==> src/rtl/timer_pkg.sv <==
// Shared types and constants for the countdown timer and its prescaler.
package timer_pkg;

  typedef enum logic [1:0] {
    StIdle   = 2'd0,
    StRun    = 2'd1,
    StPaused = 2'd2,
    StDone   = 2'd3
  } timer_state_t;

  localparam logic MODE_ONESHOT = 1'b0;
  localparam logic MODE_RELOAD  = 1'b1;

endpackage

==> src/rtl/tick_prescaler.sv <==
// Clock divider: asserts tick once every divisor+1 enabled clocks.
module tick_prescaler #(
  parameter int unsigned PRESCALE_W = 8
) (
  input  logic                  clock,
  input  logic                  reset,
  input  logic                  clear,
  input  logic                  enable,
  input  logic [PRESCALE_W-1:0] divisor,
  output logic                  tick
);

  logic [PRESCALE_W-1:0] r_count;

  assign tick = enable && (r_count == divisor);

  always_ff @(posedge clock or posedge reset) begin
    if (reset) begin
      r_count <= '0;
    end else if (clear) begin
      r_count <= '0;
    end else if (enable) begin
      r_count <= tick ? '0 : r_count + 1'b1;
    end
  end

endmodule

==> src/rtl/countdown_timer_ctrl.sv <==
// Countdown timer with prescaler, pause/resume, one-shot or auto-reload, and expiry pulse.
module countdown_timer_ctrl
  import timer_pkg::*;
#(
  parameter int unsigned WIDTH      = 9,
  parameter int unsigned PRESCALE_W = 8
) (
  input  logic                  clock,
  input  logic                  reset,
  input  logic                  load,
  input  logic [WIDTH-1:0]      load_value,
  input  logic                  start,
  input  logic                  pause,
  input  logic                  mode,
  input  logic [PRESCALE_W-1:0] prescale,
  output logic [WIDTH-1:0]      current,
  output logic                  expired,
  output logic                  running,
  output logic [1:0]            state
);

  timer_state_t          r_state, w_state_nxt;
  logic [WIDTH-1:0]      r_current, w_current_nxt;
  logic [WIDTH-1:0]      r_reload, w_reload_nxt;
  logic [PRESCALE_W-1:0] r_prescale, w_prescale_nxt;
  logic                  r_mode, w_mode_nxt;
  logic                  r_expired, w_expired_nxt;
  logic                  r_running;

  logic w_start_acc, w_pause_acc, w_presc_en, w_presc_clear, w_tick;

  // Priority load > start > pause; start in RUN is a no-op but still masks pause.
  assign w_start_acc = start && !load && (r_state != StRun);
  assign w_pause_acc = pause && !load && !start && (r_state == StRun);
  assign w_presc_en  = (r_state == StRun) && !load && !w_pause_acc;

  tick_prescaler #(
    .PRESCALE_W(PRESCALE_W)
  ) u_prescaler (
    .clock  (clock),
    .reset  (reset),
    .clear  (w_presc_clear),
    .enable (w_presc_en),
    .divisor(r_prescale),
    .tick   (w_tick)
  );

  always_comb begin
    w_state_nxt    = r_state;
    w_current_nxt  = r_current;
    w_reload_nxt   = r_reload;
    w_prescale_nxt = r_prescale;
    w_mode_nxt     = r_mode;
    w_expired_nxt  = 1'b0;
    w_presc_clear  = 1'b0;

    if (load) begin
      w_current_nxt  = load_value;
      w_reload_nxt   = load_value;
      w_prescale_nxt = prescale;
      w_presc_clear  = 1'b1;
      w_state_nxt    = StIdle;
    end else if (w_start_acc) begin
      w_mode_nxt = mode;
      if (r_state == StPaused) begin
        w_state_nxt = StRun;
      end else if (r_current != '0) begin
        w_state_nxt   = StRun;
        w_presc_clear = 1'b1;
      end else begin
        w_state_nxt   = StDone;
        w_expired_nxt = 1'b1;
      end
    end else if (w_pause_acc) begin
      w_state_nxt = StPaused;
    end else if (w_tick) begin
      if (r_current > WIDTH'(1)) begin
        w_current_nxt = r_current - 1'b1;
      end else if (r_mode == MODE_RELOAD && r_reload != '0) begin
        w_current_nxt = r_reload;
        w_expired_nxt = 1'b1;
      end else begin
        w_current_nxt = '0;
        w_state_nxt   = StDone;
        w_expired_nxt = 1'b1;
      end
    end
  end

  always_ff @(posedge clock or posedge reset) begin
    if (reset) begin
      r_state    <= StIdle;
      r_current  <= '0;
      r_reload   <= '0;
      r_prescale <= '0;
      r_mode     <= MODE_ONESHOT;
      r_expired  <= 1'b0;
      r_running  <= 1'b0;
    end else begin
      r_state    <= w_state_nxt;
      r_current  <= w_current_nxt;
      r_reload   <= w_reload_nxt;
      r_prescale <= w_prescale_nxt;
      r_mode     <= w_mode_nxt;
      r_expired  <= w_expired_nxt;
      r_running  <= (w_state_nxt == StRun);
    end
  end

  assign current = r_current;
  assign expired = r_expired;
  assign running = r_running;
  assign state   = r_state;

endmodule

==> config.mk <==
export PLATFORM = ihp-sg13g2
export DESIGN_NAME = countdown_timer_ctrl
export DESIGN_NICKNAME = d
export VERILOG_FILES = /design/src/rtl/timer_pkg.sv /design/src/rtl/tick_prescaler.sv /design/src/rtl/countdown_timer_ctrl.sv
export SDC_FILE = /design/constraint.sdc
export NUM_CORES = 1
export LEC_CHECK = 0
export ABC_CLOCK_PERIOD_IN_PS = 1700
export CAP_MARGIN = 30
export CORE_AREA = 24 24 123 126
export CTS_BUF_LIST = sg13g2_buf_4 sg13g2_buf_8
export CTS_CLUSTER_DIAMETER = 80
export DETAILED_ROUTE_END_ITERATION = 10
export DIE_AREA = 0 0 147 150
export DONT_BUFFER_PORTS = 1
export SLEW_MARGIN = 20
export SYNTH_ARGS = -nofsm -noshare
export SYNTH_HDL_FRONTEND = slang
export SYNTH_SLANG_ARGS = --single-unit
==> constraint.sdc <==
create_clock -name clock -period 1.7 [get_ports clock]
set_clock_uncertainty 0.15 [all_clocks]
set_input_delay 0.17 -clock clock [delete_from_list [all_inputs] [get_ports clock]]
set_output_delay 0.17 -clock clock [all_outputs]
set_load 0.01 [all_outputs]
==> summary.md, run 1 <==
| Metric | Value |
|---|---|
| Avg Inst Size Synth | `17.5 um^2` |
| Pre-CTS worst setup slack | `0.142 ns` |
| Max-fanout violation count | `0` |
| RSZ-0062 raised after global routing | `false` |
| Pins over their slew limit | `0` |
| TritonCTS Buffers | `9` |
| Post-CTS repair timing setup buffer count | `0` |
| Area of the die | `0.0221 mm^2` |
| Startpoint of the lowest-slack register-to-register path | `current[4]$_DFFE_PP0P_` |
| Max clock buf depth | `2` |
| Post-synth design cell area | `0.00377 mm^2` |
| Number of fillers in the final layout | `571` |
| Top cell type's share of synthesized area | `0.507` |
| Main area contributors after synthesis | `dfrbpq_1 (51%), mux2_1 (7.2%), xor2_1 (5.4%), o21ai_1 (4.6%), nor2_1 (3.7%)` |
| Input/output buffers | `0` |
| First-pass GRT wire length | `11.4 mm` |
| Number of optimization iterations in the first detailed-route pass | `4` |
| Syn Inst Count | `216` |
| Number of warnings issued by yosys | `1` |
| Cell accounting for the most synthesized area | `dfrbpq_1` |
| Core ar. | `0.00972 mm^2` |
| Post-synthesis to final-layout area growth | `16.3%` |
| Leakage power figure | `357 nW` |
| Flop and latch count out of synthesis | `39` |
| Area occupied by multi-input gates | `0.00174 mm^2` |
| Slew @ Worst Pin | `0.375 ns` |
| Initial antenna violation count | `0` |
| Final design instance area without fill | `0.00439 mm^2` |
| Distinct cell type count after synthesis | `29` |
| Std-Cell Rows | `26` |
| CTS Sinks | `39` |
| FF/Latch Area | `0.00191 mm^2` |
| Sequential share of the synthesized area | `0.507` |
| Internal power | `1.60 mW` |
| Number of global-route vias before repair | `1773` |
| Ranking of synthesized cells by instance count | `dfrbpq_1 (39), nor2_1 (19), o21ai_1 (19)` |
| Height of the die | `150 um` |
| Outcome | `finished, final reports clean` |
| Crit path to | `current[4]$_DFFE_PP0P_` |
| Later-pin clock latency in the skew report | `0.23 ns` |
| Arr. time, crit path | `1.47 ns` |
| Ratio of total power to cell area | `442 mW/mm^2` |
| Clock transition at the registers of the reported paths | `0.04 ns` |
| Sort of element at the start of the critical path | `register` |
| Fraction of power consumed by combinational cells | `0.103` |
| Setup TNS Final | `0 ns` |
| Starting Density | `0.388` |
| CTS H-tree lvls | `3` |
| Max-cap violations | `0` |
| Most common cell in the synthesized netlist | `dfrbpq_1` |
| Final count of hold timing violations | `0` |
| Placed instance area | `0.00384 mm^2` |
| Maximum number of pins on one net before global-route repair | `33` |
| Routability Congestion | `0.501` |
| Clock power share | `0.201` |
| Slew margin rel. | `0.850` |
| Fraction of final layout cells with drive strength greater than 1 | `0.0646` |
| Proportion of total power due to net switching | `0.175` |
| Number of well taps | `0` |
| Post-route fraction of the period consumed by the critical path | `0.897` |
| Wire length per cell | `28.4 um` |
| Total vias in the final route | `1692` |
| Worst setup path startpoint | `current[4]$_DFFE_PP0P_` |
| Peak Freq | `656 MHz` |
| Detailed router's first-iteration violation count | `77` |
| Placed cell count | `226` |
| Post-DR vias/cell | `6.43` |
| Cell at the root of the clock tree | `buf_4` |
| Utilization of the core after routing | `0.451` |
| Fin crit period | `1.52 ns` |
| TritonCTS clock tree | `built` |
| Fraction of power consumed by sequential logic | `0.696` |
| Aggregate global routing overflow | `0` |
| Total track usage | `0.0479` |
| Non-filler cells in the finished layout | `263` |
| Reg2reg path depth | `5` |
| Setup Crit Path Kind | `register to register` |
| Nets@finish | `287` |
| Switching Power | `0.339 mW` |
| Overall routed net length | `7.46 mm` |
| Syn_nets | `239` |
| CP Max Fanout | `8` |
| Classification of the worst-slack hold path | `primary input to register` |
| Element type at the critical path end | `register` |
| Required time worst endpoint | `1.65 ns` |
| Main synth FF type | `dfrbpq_1` |
| Worst setup slack after layout | `0.175 ns` |
| IO Pins | `36` |
| Chip width | `147 um` |
| Crit Reg-Reg Endpoint | `current[4]$_DFFE_PP0P_` |
| Number of routed nets with antenna violations | `0` |
| Half-perimeter wire length after placement | `5.58 mm` |
| Final setup viols | `0` |
| DRC violation count after routing | `0` |
| Worst supply voltage drop on vdd | `4.03 mV` |
| Internal reg-to-reg setup slack | `0.18 ns` |
| Total inserted antenna cells | `0` |
power by group through the flow:
stage                     sequential (mW)  clock, mW  combinational (mW)
after detailed placement             1.36          0               0.154
after CTS                            1.35      0.399               0.198
after global routing                 1.36      0.436               0.223
after global placement               1.36          0               0.153
final                                1.35      0.389               0.200
after floorplan                      1.35          0               0.125
routing by layer:
layer / wire (um) / share of wire / vias to the layer above / GRT usage
Metal2: 3850 / 0.52 / 768 / 0.116
Metal5: 0 / 0 / - / 0
Metal3: 3420 / 0.46 / 28 / 0.0793
Metal4: 191 / 0.026 / 0 / 0.00128
Metal1: - / - / 896 / -
placed cells by master, fill, tap and decap left out:
cell type / instances
xor2_1: 14
nor3_1: 4
nor3_2: 1
inv_1: 15
and3_1: 1
a221oi_1: 7
nor4_2: 2
nand4_1: 5
nor2_1: 19
nand2_1: 15
buf_1: 20
mux2_1: 15
dfrbpq_1: 39
and2_1: 4
a21o_1: 3
nand2b_1: 3
buf_4: 9
nand3b_1: 3
nor4_1: 5
a21oi_1: 8
or4_1: 4
nand3_1: 7
or3_1: 2
xnor2_1: 2
nand2b_2: 2
buf_2: 2
dlygate4sd3_1: 22
nand2_2: 1
o21ai_1: 19
a22oi_1: 5
nor2b_1: 5
kinds of logic (layout without fill, tap and decap cells):
group / count (synthesis) / count (layout) / synth area share
multiplexers: 15 / 15 / 0.0722
XOR/XNOR: 16 / 16 / 0.0616
buffers and inverters: 21 / 68 / 0.0346
flip-flops: 39 / 39 / 0.507
AO/OA/AOI/OAI: 42 / 42 / 0.116
AND/OR/NAND/NOR: 83 / 83 / 0.209
critical path, stage by stage (launching register included):
cell	delay (ns)
dfrbpq_1	0.23
or4_1	0.32
nand2b_2	0.20
nor3_1	0.24
a221oi_1	0.16
o21ai_1	0.10
repair_timing:
action / CTS / global route
endpoints found under the hold margin: 32 / 0
hold buffers: 22 / 0
resized for setup: 0 / 1
endpoints found under the setup margin: 0 / 3
registers in the layout (all words and copies together), names as in the netlist:
| name | cells |
|---|---|
| current | 9 |
| expired | 1 |
| r_mode | 1 |
| r_prescale | 8 |
| r_reload | 9 |
| running | 1 |
| state | 2 |
| u_prescaler.r_count | 8 |
metrics by stage:
stage	total power [mW]	hold slack, ns
floorplan	1.48	0.127
global placement	1.52	0.107
detailed placement	1.52	0.110
CTS	1.95	0.00818
global route	2.02	0.00360
finish	1.94	0.0110
layout make-up:
type | count | area share
Timing Repair Buffer | 44 | 0.119
Clock buffer | 9 | 0.0298
Inverter | 14 | 0.0174
Sequential cell | 39 | 0.435
Clock inverter | 1 | 0.00124
Multi-Input combinational cell | 156 | 0.397
worst min-delay path by stage:
stage / from / endpoint / slack, ns / cells after the start
floorplan: r_reload[2]$_DFFE_PP0P_ / r_reload[2]$_DFFE_PP0P_ / 0.13 / 2
global placement: load / state[0]$_DFF_PP0_ / 0.11 / 1
detailed placement: load / running$_DFF_PP0_ / 0.11 / 1
CTS: load / r_mode$_DFFE_PP0P_ / 0.008 / 3
global route: load / r_mode$_DFFE_PP0P_ / 0.004 / 3
finish: load / expired$_DFF_PP0_ / 0.01 / 3
Power figures use the tool's default switching activity.
==> run 2, diff against run 1 <==
- HOLD_SLACK_MARGIN: default -> 0.03
==> summary.md, run 2 (synthesis gave the netlist of run 1 again) <==
| Metric | Value |
|---|---|
| Height of the die | `150 um` |
| Maximum number of pins on one net before global-route repair | `37` |
| Utilization of the core after routing | `0.454` |
| Cell at the root of the clock tree | `buf_4` |
| Leakage power figure | `356 nW` |
| Classification of the worst-slack hold path | `primary input to register` |
| Non-filler cells in the finished layout | `265` |
| Total track usage | `0.0479` |
| Overall routed net length | `7.45 mm` |
| Number of well taps | `0` |
| Setup Crit Path Kind | `register to register` |
| Final count of hold timing violations | `0` |
| Slew @ Worst Pin | `0.381 ns` |
| Commonest cells after routing, fill and taps aside | `dfrbpq_1 (39), dlygate4sd3_1 (23), buf_1 (21), o21ai_1 (19), nor2_1 (19)` |
| Post-route fraction of the period consumed by the critical path | `0.899` |
| Core ar. | `0.00972 mm^2` |
| CP Max Fanout | `8` |
| Starting Density | `0.388` |
| Pins over their slew limit | `0` |
| DRC violation count after routing | `0` |
| Post-synthesis to final-layout area growth | `16.9%` |
| RSZ-0062 raised after global routing | `false` |
| Max clock buf depth | `2` |
| Count of buffering cells on the critical path with inverters included | `0` |
| Std-Cell Rows | `26` |
| Aggregate global routing overflow | `0` |
| Logic depth of the worst setup path including buffers | `5` |
| Number of routed nets with antenna violations | `0` |
| Total inserted antenna cells | `0` |
| TritonCTS clock tree | `built` |
| Post-DR vias/cell | `6.40` |
| Wire length per cell | `28.1 um` |
| Chip width | `147 um` |
| Reg2reg path depth | `5` |
| Max-fanout violation count | `0` |
| Worst supply voltage drop on vdd | `4.03 mV` |
| Max-cap violations | `0` |
| Post-CTS repair timing setup buffer count | `0` |
| Initial antenna violation count | `0` |
| Final setup viols | `0` |
| TritonCTS Buffers | `9` |
| Ratio of total power to cell area | `440 mW/mm^2` |
| Master of the slowest instance on the critical path | `or4_1` |
| Later-pin clock latency in the skew report | `0.23 ns` |
| Input/output buffers | `0` |
| Family with the most delay on the worst path | `simple AND/OR/NAND/NOR gates` |
| Fraction of final layout cells with drive strength greater than 1 | `0.0642` |
| Hold Path Cell Cnt | `3` |
| Clock transition at the registers of the reported paths | `0.04 ns` |
| Peak Freq | `654 MHz` |
| Placed cell count | `226` |
| CTS H-tree lvls | `3` |
| Commonest non-fill, non-tap cell in the layout | `dfrbpq_1` |
| Cell breakdown of the critical path | `or4_1, nand2b_2, nor3_1, a221oi_1, a22oi_1` |
| Pre-CTS worst setup slack | `0.142 ns` |
| Worst setup slack after layout | `0.172 ns` |
| Number of global-route vias before repair | `1772` |
| Detailed router's first-iteration violation count | `92` |
| Half-perimeter wire length after placement | `5.58 mm` |
| Fin crit period | `1.53 ns` |
| First-pass GRT wire length | `11.4 mm` |
| Arr. time, crit path | `1.47 ns` |
| PnR Total Power | `1.94 mW` |
| Setup TNS Final | `0 ns` |
| CTS Sinks | `39` |
| Outcome | `finished, final reports clean` |
| Sort of element at the start of the critical path | `register` |
| Slew margin rel. | `0.848` |
| Required time worst endpoint | `1.64 ns` |
| Element type at the critical path end | `register` |
| Number of optimization iterations in the first detailed-route pass | `4` |
| Nets@finish | `289` |
| IO Pins | `36` |
| Slowest Stage Delay on Critical Path | `0.32 ns` |
| Total vias in the final route | `1696` |
| Routability Congestion | `0.501` |
| Area of the die | `0.0221 mm^2` |
[run 2: cell types whose count changed in the layout (fill, tap and decap cells not counted), sizes merged]
| cell | before | now |
|---|---|---|
| buf | 31 | 32 |
| dlygate4sd3 | 22 | 23 |
[run 2: final timing paths]
kind	startpoint	end	slack (ns)
worst min register to register	r_reload[2]$_DFFE_PP0P_	r_reload[2]$_DFFE_PP0P_	0.15
min in group asynchronous	reset	r_prescale[4]$_DFFE_PP0P_	0.07
worst max register to register	current[4]$_DFFE_PP0P_	current[6]$_DFFE_PP0P_	0.17
worst min-delay path	start	r_mode$_DFFE_PP0P_	0.06
max in group asynchronous	reset	r_reload[5]$_DFFE_PP0P_	0.92
worst max-delay path	current[4]$_DFFE_PP0P_	current[6]$_DFFE_PP0P_	0.17
[run 2: per-stage QoR]
| step | hold slack [ns] | instance area [um^2] |
|---|---|---|
| finish | 0.0574 | 4410 |
| global route | 0.0427 | 4410 |
| CTS | 0.0474 | 4360 |
| detailed placement | 0.110 | 3840 |
| global placement | 0.107 | 3840 |
| floorplan | 0.127 | 3770 |
[run 2: cell type report]
| cell class | count | area, um^2 |
|---|---|---|
| clock buffers | 9 | 131 |
| clock inverters | 1 | 5.44 |
| fillers | 570 | 5310 |
| multi-input cells | 156 | 1740 |
| flip-flops and latches | 39 | 1910 |
| inverters | 14 | 76.2 |
| repair buffers | 46 | 546 |
[run 2: power by group]
group / switching, mW / internal, mW / total [mW]
clock: 0.193 / 0.195 / 0.389
combinational: 0.0990 / 0.103 / 0.202
sequential: 0.0469 / 1.30 / 1.35
total: 0.339 / 1.60 / 1.94
[run 2: worst min-delay path: cells and delay by family]
family,cells,cell delay (ns)
muxes,1,0.09
and+or+nand+nor,2,0.12
[run 2: per-layer routing]
metal | up-vias | track usage | routed length [um] | share of wire
Metal1 | 899 | - | - | -
Metal2 | 768 | 0.116 | 3790 | 0.51
Metal3 | 29 | 0.0786 | 3390 | 0.46
Metal4 | 0 | 0.00128 | 272 | 0.037
Metal5 | - | 0 | 0 | 0
[run 2: what timing repair did]
item / in CTS / in global routing
hold endpoints to repair: 38 / 0
endpoints found under the setup margin: 0 / 3
gates resized for setup: 0 / 1
hold buffers: 23 / 0
==> run 3, diff against run 2 <==
- PLACE_DENSITY: default -> 0.57
==> summary.md, run 3 (synthesis gave the netlist of run 1 again) <==
| Metric | Value |
|---|---|
| CP Max Fanout | `8` |
| Chip width | `147 um` |
| Clock transition at the registers of the reported paths | `0.05 ns` |
| Aggregate global routing overflow | `0` |
| Commonest cells after routing, fill and taps aside | `dlygate4sd3_1 (47), dfrbpq_1 (39), o21ai_1 (19), nor2_1 (19), buf_1 (17)` |
| Maximum number of pins on one net before global-route repair | `28` |
| Clock power share | `0.204` |
| Nets@finish | `311` |
| Routability Congestion | `0.498` |
| Required time worst endpoint | `1.65 ns` |
| Peak Freq | `651 MHz` |
| Arr. time, crit path | `1.49 ns` |
| TritonCTS clock tree | `built` |
| Setup Crit Path Kind | `register to register` |
| Max clock buf depth | `2` |
| Cell at the root of the clock tree | `buf_4` |
| Metal4 wire length | `144 um` |
| Number of routed nets with antenna violations | `0` |
| Leakage power figure | `332 nW` |
| Number of well taps | `0` |
| Element type at the critical path end | `register` |
| Area of the die | `0.0221 mm^2` |
| Max-fanout violation count | `0` |
| Slew margin rel. | `0.879` |
| Later-pin clock latency in the skew report | `0.24 ns` |
| Pins over their slew limit | `0` |
| RSZ-0062 raised after global routing | `false` |
| Proportion of total power due to net switching | `0.182` |
| Number of global-route vias before repair | `1921` |
| Length of routed Metal3 wiring | `3.74 mm` |
| CTS H-tree lvls | `3` |
| Number of fillers in the final layout | `595` |
| Commonest non-fill, non-tap cell in the layout | `dlygate4sd3_1` |
| Std-Cell Rows | `26` |
| Final setup viols | `0` |
| Starting Density | `0.388` |
| Post-synthesis to final-layout area growth | `26.7%` |
| Wire length per cell | `29.7 um` |
| Fraction of final layout cells with drive strength greater than 1 | `0.0627` |
| Internal power | `1.65 mW` |
| Fraction of power consumed by combinational cells | `0.127` |
| First-pass GRT wire length | `13.2 mm` |
| Number of optimization iterations in the first detailed-route pass | `4` |
| FF/Latch Area | `0.00191 mm^2` |
| Metal2 WL | `4.65 mm` |
| DRC violation count after routing | `0` |
| TritonCTS Buffers | `9` |
| Max-cap violations | `0` |
| Post-DR vias/cell | `6.33` |
| Worst supply voltage drop on vdd | `2.66 mV` |
| Utilization of the core after routing | `0.492` |
| Total track usage | `0.0553` |
| Input/output buffers | `0` |
| Area occupied by multi-input gates | `0.00173 mm^2` |
| Total inserted antenna cells | `0` |
| Switching Power | `0.369 mW` |
| Final count of hold timing violations | `0` |
| Sort of element at the start of the critical path | `register` |
| Ratio of total power to cell area | `422 mW/mm^2` |
| Core ar. | `0.00972 mm^2` |
| Outcome | `finished, final reports clean` |
| Detailed router's first-iteration violation count | `144` |
| Classification of the worst-slack hold path | `primary input to async pin` |
| Total vias in the final route | `1817` |
| Overall routed net length | `8.54 mm` |
| Post-route fraction of the period consumed by the critical path | `0.903` |
| Slew @ Worst Pin | `0.303 ns` |
| Height of the die | `150 um` |
| Fin crit period | `1.54 ns` |
| Fraction of power consumed by sequential logic | `0.669` |
| Half-perimeter wire length after placement | `5.88 mm` |
| CTS Sinks | `39` |
| Initial antenna violation count | `0` |
| IO Pins | `36` |
| Setup TNS Final | `0 ns` |
-- run 3: cell types whose count changed in the layout (fill, tap and decap cells not counted), sizes merged --
cell         before  now
buf              32   30
dlygate4sd3      23   47
-- run 3: power by group through the flow --
stage	Sequential, mW	Combinational (mW)	Clock, mW
finish	1.35	0.256	0.413
global route	1.36	0.280	0.462
CTS	1.35	0.251	0.419
detailed placement	1.37	0.157	0
global placement	1.37	0.156	0
floorplan	1.35	0.125	0
-- run 3: worst paths after layout --
path	startpoint	end	slack, ns	depth (start not counted)
max	current[4]$_DFFE_PP0P_	current[0]$_DFFE_PP0P_	0.16	5
min	reset	r_prescale[4]$_DFFE_PP0P_	0.03	1
max reg2reg	current[4]$_DFFE_PP0P_	current[0]$_DFFE_PP0P_	0.16	5
min reg2reg	r_reload[6]$_DFFE_PP0P_	r_reload[6]$_DFFE_PP0P_	0.20	1
max in group asynchronous	reset	current[3]$_DFFE_PP0P_	0.95	3
min in group clock	start	expired$_DFF_PP0_	0.05	3
-- run 3: cell type report --
type | instances | area share
multi-input combinational | 156 | 0.362
sequential | 39 | 0.400
inverter | 14 | 0.0159
clock inverter | 1 | 0.00114
clock buffer | 9 | 0.0273
timing repair buffer | 68 | 0.194
-- run 3: repair_timing --
item	CTS	global route
setup buffers	0	2
resized for setup	0	1
setup endpoints to repair	0	6
hold buffers	46	1
hold endpoints to repair	38	1
-- run 3: metrics by stage --
stage	setup slack, ns	std cells	hold slack, ns	total power [mW]	cell area [um^2]
finish	0.165	287	0.0303	2.02	4780
global route	0.0453	287	0.0388	2.10	4780
CTS	0.000725	282	0.0338	2.02	4730
detailed placement	0.169	226	0.110	1.52	3850
global placement	0.176	226	0.116	1.52	3850
floorplan	0.327	216	0.127	1.48	3770
-- run 3: layer usage --
layer / share of wire / global-route usage / up-vias
Metal4: 0.017 / 0 / 0
Metal3: 0.44 / 0.0817 / 28
Metal2: 0.54 / 0.148 / 846
Metal1: - / - / 943
Metal5: 0 / 0 / -
-- run 3: critical path, cell delays in order (launching register included) --
cell and delay [ns]:
dfrbpq_1 0.23, or4_1 0.33, nor2_1 0.27, mux2_1 0.22, mux2_1 0.13, o21ai_1 0.08
